`config.mk`:
```
export PLATFORM = asap7
export DESIGN_NAME = pipe_hazard_ctrl
export DESIGN_NICKNAME = d
export VERILOG_FILES = /design/src/rtl/pipe_hazard_ctrl.sv
export SDC_FILE = /design/constraint.sdc
export NUM_CORES = 1
export LEC_CHECK = 0
export BUFFER_PORTS_ARGS = -buffer_cell BUFx2_ASAP7_75t_R
export CORE_AREA = 0.8 0.8 7.9 8.1
export CORNER = BC
export DETAILED_ROUTE_END_ITERATION = 6
export DIE_AREA = 0 0 8.7 8.9
export PLACE_DENSITY = 0.84
export SLEW_MARGIN = 40
export SYNTH_ARGS = -nofsm -noshare
export SYNTH_HDL_FRONTEND = slang
export SYNTH_SLANG_ARGS = --single-unit
export TNS_END_PERCENT = 100
```
`constraint.sdc`:
```
# times in ps, capacitances in fF
create_clock -name clock -period 280 [get_ports clock]
set_input_delay 42 -clock clock [delete_from_list [all_inputs] [get_ports clock]]
set_output_delay 42 -clock clock [all_outputs]
set_load 2 [all_outputs]
```
`src/rtl/pipe_hazard_ctrl.sv`:
```
// Pipeline sequencer for the RSA decryption ASIP: load-use stalls, branch
// flushes, and front-end hold while the multi-cycle modular unit runs.
module pipe_hazard_ctrl #(
  parameter int unsigned REG_W      = 5,
  parameter int unsigned CNT_W      = 16,
  parameter int unsigned MC_TIMEOUT = 1024
) (
  input  logic             clock,
  input  logic             reset,
  input  logic [REG_W-1:0] id_rs1,
  input  logic [REG_W-1:0] id_rs2,
  input  logic             id_rs1_used,
  input  logic             id_rs2_used,
  input  logic             id_mc_op,
  input  logic [REG_W-1:0] ex_rd,
  input  logic             ex_mem_read,
  input  logic             ex_branch_taken,
  input  logic             mc_done,
  output logic             pc_en,
  output logic             if_id_en,
  output logic             if_id_flush,
  output logic             id_ex_flush,
  output logic             mc_start,
  output logic             mc_busy,
  output logic             mc_error,
  output logic [CNT_W-1:0] stall_count
);

  localparam int unsigned TO_W = (MC_TIMEOUT > 2) ? $clog2(MC_TIMEOUT) : 1;

  typedef enum logic [1:0] {
    RUN     = 2'd0,
    MC_BUSY = 2'd1,
    ERROR   = 2'd2
  } state_t;

  state_t            state;
  state_t            state_nxt;
  logic [TO_W-1:0]   to_cnt;
  logic [TO_W-1:0]   to_cnt_nxt;
  logic              load_use;

  // EX load writes a register the ID instruction is about to read
  assign load_use = ex_mem_read && (ex_rd != '0) &&
                    ((id_rs1_used && (id_rs1 == ex_rd)) ||
                     (id_rs2_used && (id_rs2 == ex_rd)));

  // State and modular-unit timeout counter
  always_ff @(posedge clock or posedge reset) begin
    if (reset) begin
      state  <= RUN;
      to_cnt <= '0;
    end else begin
      state  <= state_nxt;
      to_cnt <= to_cnt_nxt;
    end
  end

  // Next state and pipeline control; everything forced low while in reset
  always_comb begin
    state_nxt   = state;
    to_cnt_nxt  = to_cnt;
    pc_en       = 1'b0;
    if_id_en    = 1'b0;
    if_id_flush = 1'b0;
    id_ex_flush = 1'b0;
    mc_start    = 1'b0;
    mc_busy     = 1'b0;
    mc_error    = 1'b0;
    if (!reset) begin
      unique case (state)
        RUN: begin
          if (ex_branch_taken) begin
            pc_en       = 1'b1;
            if_id_en    = 1'b1;
            if_id_flush = 1'b1;
            id_ex_flush = 1'b1;
          end else if (load_use) begin
            id_ex_flush = 1'b1;
          end else if (id_mc_op) begin
            mc_start    = 1'b1;
            id_ex_flush = 1'b1;
            state_nxt   = MC_BUSY;
            to_cnt_nxt  = '0;
          end else begin
            pc_en       = 1'b1;
            if_id_en    = 1'b1;
          end
        end
        MC_BUSY: begin
          mc_busy = 1'b1;
          if (mc_done) begin
            // Held mc instruction advances into EX this cycle
            pc_en     = 1'b1;
            if_id_en  = 1'b1;
            state_nxt = RUN;
          end else begin
            id_ex_flush = 1'b1;
            to_cnt_nxt  = to_cnt + TO_W'(1);
            if (to_cnt == TO_W'(MC_TIMEOUT - 1)) state_nxt = ERROR;
          end
        end
        ERROR: begin
          mc_error    = 1'b1;
          id_ex_flush = 1'b1;
        end
        default: begin
          state_nxt = RUN;
        end
      endcase
    end
  end

  // Saturating count of cycles with the PC held
  always_ff @(posedge clock or posedge reset) begin
    if (reset) begin
      stall_count <= '0;
    end else if (!pc_en && (stall_count != '1)) begin
      stall_count <= stall_count + CNT_W'(1);
    end
  end

endmodule
```
* Word-level counts from Yosys, hierarchy flattened
Cells that the tools add are included.
** Word-level totals
- Word-level logic and storage cells :: 64
- Input port bits :: 23
- Output and inout bits :: 23
- Bits in registers :: 28
** Operators by class
- Multiplexer cells :: 34
- Equal/unequal tests :: 11
- Reduce and logical (&&, ||, !) cells :: 12
- Bitwise logic cells :: 2
- Add/subtract/negate cells :: 2
** Operators with widths (number)
- $mux 10 :: 4
- $mux 1 :: 21
- $pmux 10 s2 :: 1
- $add 16x1->16 const B :: 1
- $ne 16x16->1 const B :: 1
- $reduce_and 6->1 :: 2
- $add 10x1->10 const B :: 1
- $eq 10x10->1 const B :: 1
- $eq 5x5->1 :: 2
- $mux 2 :: 5
- $ne 2x2->1 const B :: 4
- $pmux 2 s3 :: 1
- $logic_and 1x1->1 :: 5
- $reduce_bool 5->1 :: 1
- $ne 3x3->1 const B :: 1
- $pmux 1 s3 :: 1
- $eq 2x1->1 const B :: 1
- $eq 2x2->1 const B :: 1
- $logic_not 2->1 :: 1
- $not 1->1 :: 2
- $pmux 1 s2 :: 1
- $reduce_bool 2->1 :: 1
- $logic_not 1->1 :: 1
- $logic_or 1x1->1 :: 1

* Logic depth before layout (Yosys ltp)
Gate-level depths: netlist (run 1).
- Word-level depth :: 10
- Mapped depth :: 8
- Mapped depth without buffers :: 6

* Least setup slack after synthesis (run 1)
Ideal clock, no wire load.
- Path kind :: register to output
- Start point :: register to_cnt[0] (netlist name)
- End point :: output mc_start
- Data required time :: 238.0 ps
- Cell stages (with the launch flop) :: 7
- Buffers on the path :: 1
- Setup slack :: 40.3 ps
- Data arrival time :: 197.7 ps
- Cell sequence :: DFFASRHQNx1 -> BUFx6f -> OR5x1 -> OR3x2 -> OR4x1 -> AO221x2 -> NOR2x1
** RTL lines
- end: declaration :: RTL line 23 : output logic mc_start,

==> results.sh, run 1 <==
export IMPL_relSlewSlack=0.7692
export IMPL_worstMarginPinSlew_ps=73.86
export IMPL_yosys_warnings=1
export IMPL_synth_top_flop_cell="DFFASRHQNx1"
export IMPL_fin_crit_ps=278.0
export IMPL_start_util=0.5120
export IMPL_clk_pin_slew_ps=32
export IMPL_firstDrtPassIters=2
export IMPL_post_route_period_util=0.9927
export IMPL_dp_hpwl_um=353.1
export IMPL_synth_cell_type_count=28
export IMPL_slew_viol_final=0
export IMPL_p_sw_frac=0.3949
export IMPL_globalplace_congestion=0.5202
export IMPL_end_kind="primary output"
export IMPL_insertedDiodeCount=0
export IMPL_top_usage_layer="M3"
export IMPL_power_share_clock=0.083
export IMPL_drc_errors=0
export IMPL_num_io_pins=46
export IMPL_wl_m4_um=40
export IMPL_layout_cells_non_filler=320
export IMPL_finalHoldViolations=0
export IMPL_die_x_um=8.700
export IMPL_rows=27
export IMPL_arrival_ps=236
export IMPL_wl_per_cell_um=1.419
export IMPL_cts_num_sinks=28
export IMPL_setup_viol=0
export IMPL_utilization=0.6378
export IMPL_postSynthAreaPerCell_sq_um=0.1404
export IMPL_grt_overflow_total=0
export IMPL_fin_skew_ps=3.611
export IMPL_routed_wl_um=454
export IMPL_synth_area_sq_um=26.40
export IMPL_htree_levels=1
export IMPL_status="finished, final reports clean"
export IMPL_dieArea_sq_um=77.43
export IMPL_cts_buffers=3
export IMPL_crit_type="reg -> out"
export IMPL_maxCapViolCount=0
export IMPL_initialDrtViolationCount=39
export IMPL_grt_pass1_vias=1901
export IMPL_design_core_area_sq_um=51.57
export IMPL_intPower_uw=415.5
export IMPL_ir_worst_vdd_mv=4.497
export IMPL_required_ps=238
export IMPL_clock_path_buffers=2
export IMPL_portBuffers=45
export IMPL_vias=1974
export IMPL_fmax_ghz=3.598
export IMPL_area_growth_pct=24.57
export IMPL_grtUsagem4=0.02170
export IMPL_drive_gt1_frac=0.3947
export IMPL_hold_class="in -> reg"
export IMPL_ys_ff_latch=28
export IMPL_power_switching_uw=271.2
export IMPL_p_leak_uw=0.01774
export IMPL_wl_m3_um=221
export IMPL_clkLatencyLatePin_ps=37
export IMPL_detail_route_antenna_nets=0
export IMPL_dp_cells=310
export IMPL_clockRootBuffer="BUFx2"
export IMPL_async_flop_share=1.000
export IMPL_postCtsHoldBufs=0
export IMPL_grt_use_m2=0.1546
export IMPL_vias_per_cell=6.169
export IMPL_die_y_um=8.900
export IMPL_critPathLaunchType="flip-flop"
export IMPL_cts_tree="done"
export IMPL_nNetsFinal=291
export IMPL_cp_max_fo=4
export IMPL_m3_usage=0.1556
export IMPL_grt_setup_unrepaired="true"
export IMPL_p_per_area_nw_per_um2=20880
export IMPL_grt_pass1_wl_um=756
export IMPL_wl_m2_um=168
export IMPL_power_share_sequential=0.399
export IMPL_power_frac_comb=0.518
export IMPL_seq_area_frac_synth=0.4020
export IMPL_grt_use_total=0.07431
export IMPL_grt_max_degree=32
export IMPL_syn_inst=188
[flip-flops by register name, indices dropped and copies added (netlist names)]
name,count
state,2
stall_count,16
to_cnt,10
[cells in the final DEF (no fill, tap or decap), types with 8 or more instances in the layout]
| cell | n |
|---|---|
| BUFx3 | 12 |
| XNOR2x2 | 23 |
| OA21x2 | 8 |
| AO21x1 | 8 |
| OAI21x1 | 9 |
| BUFx2 | 47 |
| DFFASRHQNx1 | 28 |
| INVx1 | 29 |
| TIEHIx1 | 28 |
| NOR2x1 | 8 |
| AND4x1 | 9 |
| AND3x1 | 12 |
[worst max-delay path: stages (launching register included)]
cell         delay, ps
DFFASRHQNx1         51
OR5x1               38
OR3x2               27
OR4x1               25
AO221x2             30
NOR2x1              12
BUFx3               15
[what timing repair did]
item | CTS | global route
gates resized for setup | 0 | 1
setup endpoints to repair | 3 | 3
setup buffers | 5 | 2
pin swaps | 2 | 4
[kinds of logic (layout without fill, tap and decap cells)]
| family | Yosys count | in the layout | share of synthesized area |
|---|---|---|---|
| buf+inv | 37 | 88 | 0.07620 |
| compound gates | 35 | 35 | 0.1441 |
| other cells | 1 | 28 | 0.001657 |
| simple gates | 64 | 64 | 0.2363 |
| flops | 28 | 28 | 0.4020 |
| xor+xnor | 23 | 23 | 0.1397 |
[cells in the mapped netlist (2+ instances only)]
| master | n | area (sq um) |
|---|---|---|
| AND2x2 | 4 | 0.3499 |
| AND3x1 | 12 | 1.050 |
| AND4x1 | 9 | 0.9185 |
| AO21x1 | 8 | 0.6998 |
| AOI21x1 | 7 | 0.8165 |
| BUFx2 | 5 | 0.3645 |
| BUFx6f | 2 | 0.2916 |
| DFFASRHQNx1 | 28 | 10.61 |
| INVx1 | 29 | 1.268 |
| NAND2x1 | 6 | 0.5249 |
| NOR2x1 | 8 | 0.6998 |
| OA21x2 | 8 | 0.8165 |
| OAI21x1 | 9 | 1.050 |
| OR3x1 | 6 | 0.5249 |
| OR3x2 | 2 | 0.2041 |
| OR3x4 | 4 | 0.5249 |
| OR4x1 | 6 | 0.6124 |
| OR5x1 | 3 | 0.3499 |
| XNOR2x2 | 23 | 3.689 |
[final timing paths]
kind | startpoint | to | slack (ps) | depth (start not counted)
worst max-delay path | to_cnt[2]$_DFFE_PP0P_ | mc_start | 2 | 6
worst min-delay path | mc_done | state[1]$_DFFE_PP0P_ | 17 | 3
worst max register to register | stall_count[8]$_DFFE_PP0P_ | stall_count[1]$_DFFE_PP0P_ | 27 | 6
worst min register to register | to_cnt[4]$_DFFE_PP0P_ | to_cnt[4]$_DFFE_PP0P_ | 41 | 1
max in group asynchronous | reset | to_cnt[6]$_DFFE_PP0P_ | 224 | 3
min in group asynchronous | reset | to_cnt[9]$_DFFE_PP0P_ | 34 | 3
[power groups by stage]
stage	combinational, uW	sequential, uW	clock [uW]
finish	355	274	57.3
global route	371	280	62.9
CTS	350	275	58.4
detailed placement	339	284	0
global placement	336	282	0
floorplan	274	271	0
[stage by stage]
stage               setup slack [ps]  area (sq um)  hold WS, ps  setup TNS, ps  power (uW)
finish                         2.039         32.89        16.92              0       686.7
global route                  -4.012         32.89        14.29         -4.012       713.2
CTS                            2.069         32.70        16.16              0       683.9
detailed placement             30.65         32.05        39.75              0       623.2
global placement               32.66         32.05        39.57              0       618.2
floorplan                      40.27         27.59        37.34              0       544.9
[area by class of cell]
| cell class | count | area, sq um |
|---|---|---|
| inverter | 29 | 1.268 |
| clock buffer | 3 | 0.2187 |
| tie | 28 | 1.225 |
| timing repair buffer | 56 | 4.257 |
| sequential | 28 | 10.61 |
| fill | 271 | 18.68 |
| tap | 54 | 1.575 |
| multi-input combinational | 122 | 13.73 |
[per-layer routing]
metal | vias to the layer above | part of all wire
M1 | 762 | -
M2 | 1058 | 0.37
M3 | 127 | 0.49
M4 | 27 | 0.088
M5 | 0 | 0.051
M6 | 0 | 0
M7 | - | 0
Note: power is estimated with default switching activity, not from simulation.
==> inputs of run 2 (changes only) <==
--- a/config.mk
+++ b/config.mk
@@ -10,7 +10,7 @@
 export CORNER = BC
 export DETAILED_ROUTE_END_ITERATION = 6
 export DIE_AREA = 0 0 8.7 8.9
-export PLACE_DENSITY = 0.84
+export PLACE_DENSITY_LB_ADDON = 0.3
 export SLEW_MARGIN = 40
 export SYNTH_ARGS = -nofsm -noshare
 export SYNTH_HDL_FRONTEND = slang
==> results.sh, run 2 (synthesis gave the netlist of run 1 again) <==
export IMPL_rows=27
export IMPL_grt_pass1_vias=1863
export IMPL_worst_r2r_setup_slack_ps=29
export IMPL_maxCapViolCount=0
export IMPL_fmax_ghz=3.598
export IMPL_nFillCells=286
export IMPL_clockRootBuffer="BUFx2"
export IMPL_relSlewSlack=0.7716
export IMPL_die_x_um=8.700
export IMPL_timing_hold_ws_ps=13.19
export IMPL_design_core_area_sq_um=51.57
export IMPL_status="finished, final reports clean"
export IMPL_final_cell_mix="47 x BUFx2, 29 x INVx1, 28 x DFFASRHQNx1, 28 x TIEHIx1, 23 x XNOR2x2"
export IMPL_grt_overflow_total=0
export IMPL_cts_num_sinks=28
export IMPL_end_kind="primary output"
export IMPL_grt_use_total=0.07478
export IMPL_vias=1921
export IMPL_power_share_clock=0.083
export IMPL_detail_route_antenna_nets=0
export IMPL_cp_max_fo=5
export IMPL_dp_hpwl_um=360
export IMPL_total_power_uw=677.8
export IMPL_insertedDiodeCount=0
export IMPL_slew_viol_final=0
export IMPL_top_register="stall_count"
export IMPL_power_share_sequential=0.407
export IMPL_cts_buffers=3
export IMPL_globalplace_congestion=0.5389
export IMPL_clkLatencyLatePin_ps=37
export IMPL_intPower_uw=410.4
export IMPL_reg_largest_list="stall_count x16, to_cnt x10, state x2"
export IMPL_setup_viol=0
export IMPL_drive_gt1_frac=0.3855
export IMPL_cts_tree="done"
export IMPL_initialDrtViolationCount=45
export IMPL_fin_crit_ps=277.9
export IMPL_grt_setup_unrepaired="true"
export IMPL_power_switching_uw=267.4
export IMPL_grt_pass1_wl_um=770
export IMPL_power_frac_comb=0.511
export IMPL_critPathLaunchType="flip-flop"
export IMPL_p_sw_frac=0.3945
export IMPL_drc_errors=0
export IMPL_dieArea_sq_um=77.43
export IMPL_crit_type="reg -> out"
export IMPL_p_leak_uw=0.01734
export IMPL_fin_skew_ps=3.076
export IMPL_routed_wl_um=443
export IMPL_finalHoldViolations=0
export IMPL_num_io_pins=46
export IMPL_nNetsFinal=287
export IMPL_clock_path_buffers=2
export IMPL_required_ps=238
export IMPL_vias_per_cell=6.079
export IMPL_final_common_cell="BUFx2"
export IMPL_grt_max_degree=26
export IMPL_area_growth_pct=23.25
export IMPL_portBuffers=45
export IMPL_arrival_ps=236
export IMPL_worstMarginPinSlew_ps=73.07
export IMPL_postCtsHoldBufs=0
export IMPL_start_util=0.5120
export IMPL_die_y_um=8.900
export IMPL_hold_class="in -> async"
export IMPL_wl_per_cell_um=1.402
export IMPL_p_per_area_nw_per_um2=20830
export IMPL_htree_levels=1
export IMPL_largest_reg_flops=16
export IMPL_firstDrtPassIters=4
export IMPL_clk_pin_slew_ps=31
export IMPL_post_route_period_util=0.9926
export IMPL_ir_worst_vdd_mv=4.152
-- run 2: cell count changes in the layout (fill, tap and decap cells not counted) --
| cell | before | now |
|---|---|---|
| BUFx3 | 12 | 8 |
-- run 2: worst max-delay path, stage by stage, from the launching register on --
cell and delay (ps):
DFFASRHQNx1 48, OR5x1 38, OR3x2 31, OR4x1 25, AO221x2 30, NOR2x1 12, BUFx3 15
-- run 2: path summary, 6_finish.rpt --
kind	start	end	cells past startpoint
worst max-delay path	to_cnt[1]$_DFFE_PP0P_	mc_start	6
worst min-delay path	reset	to_cnt[6]$_DFFE_PP0P_	2
worst max register to register	stall_count[8]$_DFFE_PP0P_	stall_count[1]$_DFFE_PP0P_	6
worst min register to register	to_cnt[6]$_DFFE_PP0P_	to_cnt[6]$_DFFE_PP0P_	1
max in group asynchronous	reset	stall_count[15]$_DFFE_PP0P_	3
min in group clock	mc_done	state[1]$_DFFE_PP0P_	3
-- run 2: routing by layer --
metal	part of all wire	wire length, um	vias up	GRT usage
M1	-	-	754	-
M6	0	0	0	0
M4	0.093	41	23	0.02382
M2	0.38	168	1022	0.1618
M3	0.49	218	122	0.1543
M7	0	0	-	0
M5	0.032	14	0	0.02312
-- run 2: stage by stage --
stage	utilization	TNS, ps	cell area, sq um	std cells	setup slack [ps]
detailed placement	0.6214	0	32.05	310	30.00
finish	0.6310	0	32.54	316	2.066
floorplan	-	0	27.59	215	40.27
global route	0.6310	-6.838	32.54	316	-6.838
CTS	0.6310	0	32.54	316	2.556
global placement	0.6214	0	32.05	310	31.55
-- run 2: what timing repair did --
action	4_1_cts	5_1_grt
cloned	0	0
setup buffers	3	0
gates resized for setup	1	0
endpoints found under the setup margin	1	1
pin swaps	4	0
-- run 2: area by class of cell --
class                      count  area [sq um]  share of cell area
inverter                      29         1.268             0.03898
clock buffer                   3        0.2187            0.006720
tie                           28         1.225             0.03763
timing repair buffer          52         3.907              0.1201
tap                           54         1.575             0.04839
multi-input combinational    122         13.73              0.4220
sequential                    28         10.61              0.3262
-- run 2: power by group through the flow --
stage / Sequential (uW) / Clock [uW] / Combinational, uW
2_1_floorplan: 271 / 0 / 274
3_3_place_gp: 280 / 0 / 340
3_5_place_dp: 281 / 0 / 342
4_1_cts: 276 / 56.5 / 347
5_1_grt: 280 / 60.0 / 362
6_report: 276 / 56.0 / 346
==> inputs of run 3 (changes only) <==
==> constraint.sdc (replaced) <==
# times in ps, capacitances in fF
create_clock -name clock -period 280 [get_ports clock]
set_input_delay 28 -clock clock [delete_from_list [all_inputs] [get_ports clock]]
set_output_delay 28 -clock clock [all_outputs]
set_load 2 [all_outputs]
==> results.sh, run 3 (synthesis gave the netlist of run 1 again) <==
export IMPL_clock_path_buffers=2
export IMPL_initialDrtViolationCount=49
export IMPL_vias_per_cell=6.041
export IMPL_die_y_um=8.900
export IMPL_slew_viol_final=0
export IMPL_clockRootBuffer="BUFx2"
export IMPL_status="finished, final reports clean"
export IMPL_design_core_area_sq_um=51.57
export IMPL_start_util=0.5120
export IMPL_wl_per_cell_um=1.406
export IMPL_grt_pass1_vias=1868
export IMPL_cts_num_sinks=28
export IMPL_routed_wl_um=447
export IMPL_ir_worst_vdd_mv=4.595
export IMPL_postCtsHoldBufs=0
export IMPL_nFillCells=282
export IMPL_arrival_ps=244
export IMPL_timing_hold_ws_ps=1.519
export IMPL_cp_max_fo=17
export IMPL_power_share_clock=0.091
export IMPL_power_switching_uw=271.2
export IMPL_portBuffers=45
export IMPL_required_ps=252
export IMPL_power_share_sequential=0.406
export IMPL_drive_gt1_frac=0.3902
export IMPL_grt_max_degree=32
export IMPL_crit_type="reg -> out"
export IMPL_insertedDiodeCount=0
export IMPL_worstMarginPinSlew_ps=71.14
export IMPL_final_cell_mix="48 x BUFx2, 29 x INVx1, 28 x DFFASRHQNx1, 28 x TIEHIx1, 23 x XNOR2x2"
export IMPL_clk_pin_slew_ps=36
export IMPL_die_x_um=8.700
export IMPL_fin_skew_ps=5.161
export IMPL_p_leak_uw=0.01746
export IMPL_multi_input_area_sq_um=13.73
export IMPL_clkLatencyLatePin_ps=39
export IMPL_area_growth_pct=23.80
export IMPL_top_register="stall_count"
export IMPL_firstDrtPassIters=4
export IMPL_final_area_sq_um=32.69
export IMPL_postPlaceCellArea_sq_um=31.87
export IMPL_dieArea_sq_um=77.43
export IMPL_p_sw_frac=0.3973
export IMPL_cts_buffers=3
export IMPL_regArea_sq_um=10.61
export IMPL_finalHoldViolations=0
export IMPL_post_route_period_util=0.9696
export IMPL_setup_viol=0
export IMPL_dp_hpwl_um=355.7
export IMPL_grt_use_total=0.07526
export IMPL_fmax_ghz=3.683
export IMPL_fin_crit_ps=271.5
export IMPL_intPower_uw=411.4
export IMPL_power_frac_comb=0.503
export IMPL_relSlewSlack=0.7777
export IMPL_reg_largest_list="stall_count x16, to_cnt x10, state x2"
export IMPL_detail_route_antenna_nets=0
export IMPL_num_io_pins=46
export IMPL_cts_tree="done"
export IMPL_nNetsFinal=288
export IMPL_p_per_area_nw_per_um2=20880
export IMPL_critPathLaunchType="flip-flop"
export IMPL_setup_tns_ps=0
export IMPL_end_kind="primary output"
export IMPL_largest_reg_flops=16
export IMPL_utilization=0.6339
export IMPL_drc_errors=0
export IMPL_maxCapViolCount=0
export IMPL_globalplace_congestion=0.5524
export IMPL_grt_overflow_total=0
export IMPL_hold_class="in -> reg"
export IMPL_rows=27
export IMPL_grt_pass1_wl_um=782
export IMPL_total_power_uw=682.6
export IMPL_vias=1921
export IMPL_grt_setup_unrepaired="false"
export IMPL_htree_levels=1
export IMPL_final_common_cell="BUFx2"
-- run 3: changes by cell type in the layout (fill, tap and decap cells not counted) --
cell,before,now
INVx3,0,1
BUFx2,47,48
-- run 3: power groups by stage --
stage	logic, uW	registers, uW	clock network [uW]
floorplan	274	271	0
global placement	331	285	0
detailed placement	334	286	0
CTS	344	277	64.0
global route	360	282	67.3
finish	343	277	62.1
-- run 3: timing repair --
item	in CTS	in global routing
resized for setup	0	0
pin swaps	0	2
setup endpoints to repair	1	1
setup buffers	2	4
-- run 3: layout make-up --
cell class / count / area share
clock inverter: 1 / 0.002230
clock buffer: 3 / 0.006690
sequential: 28 / 0.3247
multi-input combinational: 122 / 0.4202
tap: 54 / 0.04817
inverter: 29 / 0.03880
tie: 28 / 0.03747
timing repair buffer: 53 / 0.1218
-- run 3: per-layer routing --
| metal | wire length, um | vias to the layer above | GRT usage |
|---|---|---|---|
| M4 | 36 | 19 | 0.02594 |
| M3 | 221 | 104 | 0.1556 |
| M1 | - | 757 | - |
| M6 | 0 | 0 | 0 |
| M7 | 0 | - | 0 |
| M5 | 14 | 0 | 0.01974 |
| M2 | 175 | 1041 | 0.1639 |
-- run 3: worst paths after layout --
kind,startpoint,to,slack (ps),depth (start not counted)
setup / recovery,state[0]$_DFFE_PP0P_,pc_en,9,6
hold / removal,mc_done,state[1]$_DFFE_PP0P_,2,3
setup reg to reg,stall_count[3]$_DFFE_PP0P_,stall_count[8]$_DFFE_PP0P_,29,6
hold reg to reg,to_cnt[4]$_DFFE_PP0P_,to_cnt[4]$_DFFE_PP0P_,39,1
max in group asynchronous,reset,stall_count[11]$_DFFE_PP0P_,238,3
min in group asynchronous,reset,stall_count[2]$_DFFE_PP0P_,19,3
-- run 3: stage by stage --
stage | setup slack (ps) | std cells
2_1_floorplan | 44.98 | 215
5_1_grt | 0.2420 | 318
4_1_cts | 2.872 | 314
3_5_place_dp | 35.25 | 308
3_3_place_gp | 37.78 | 308
6_report | 8.502 | 318
-- run 3: critical path: stages (launching register included) --
cell	delay [ps]
DFFASRHQNx1	73
NAND2x1	20
OR2x2	19
OA33x2	20
OA21x2	33
INVx1	17
BUFx2	19
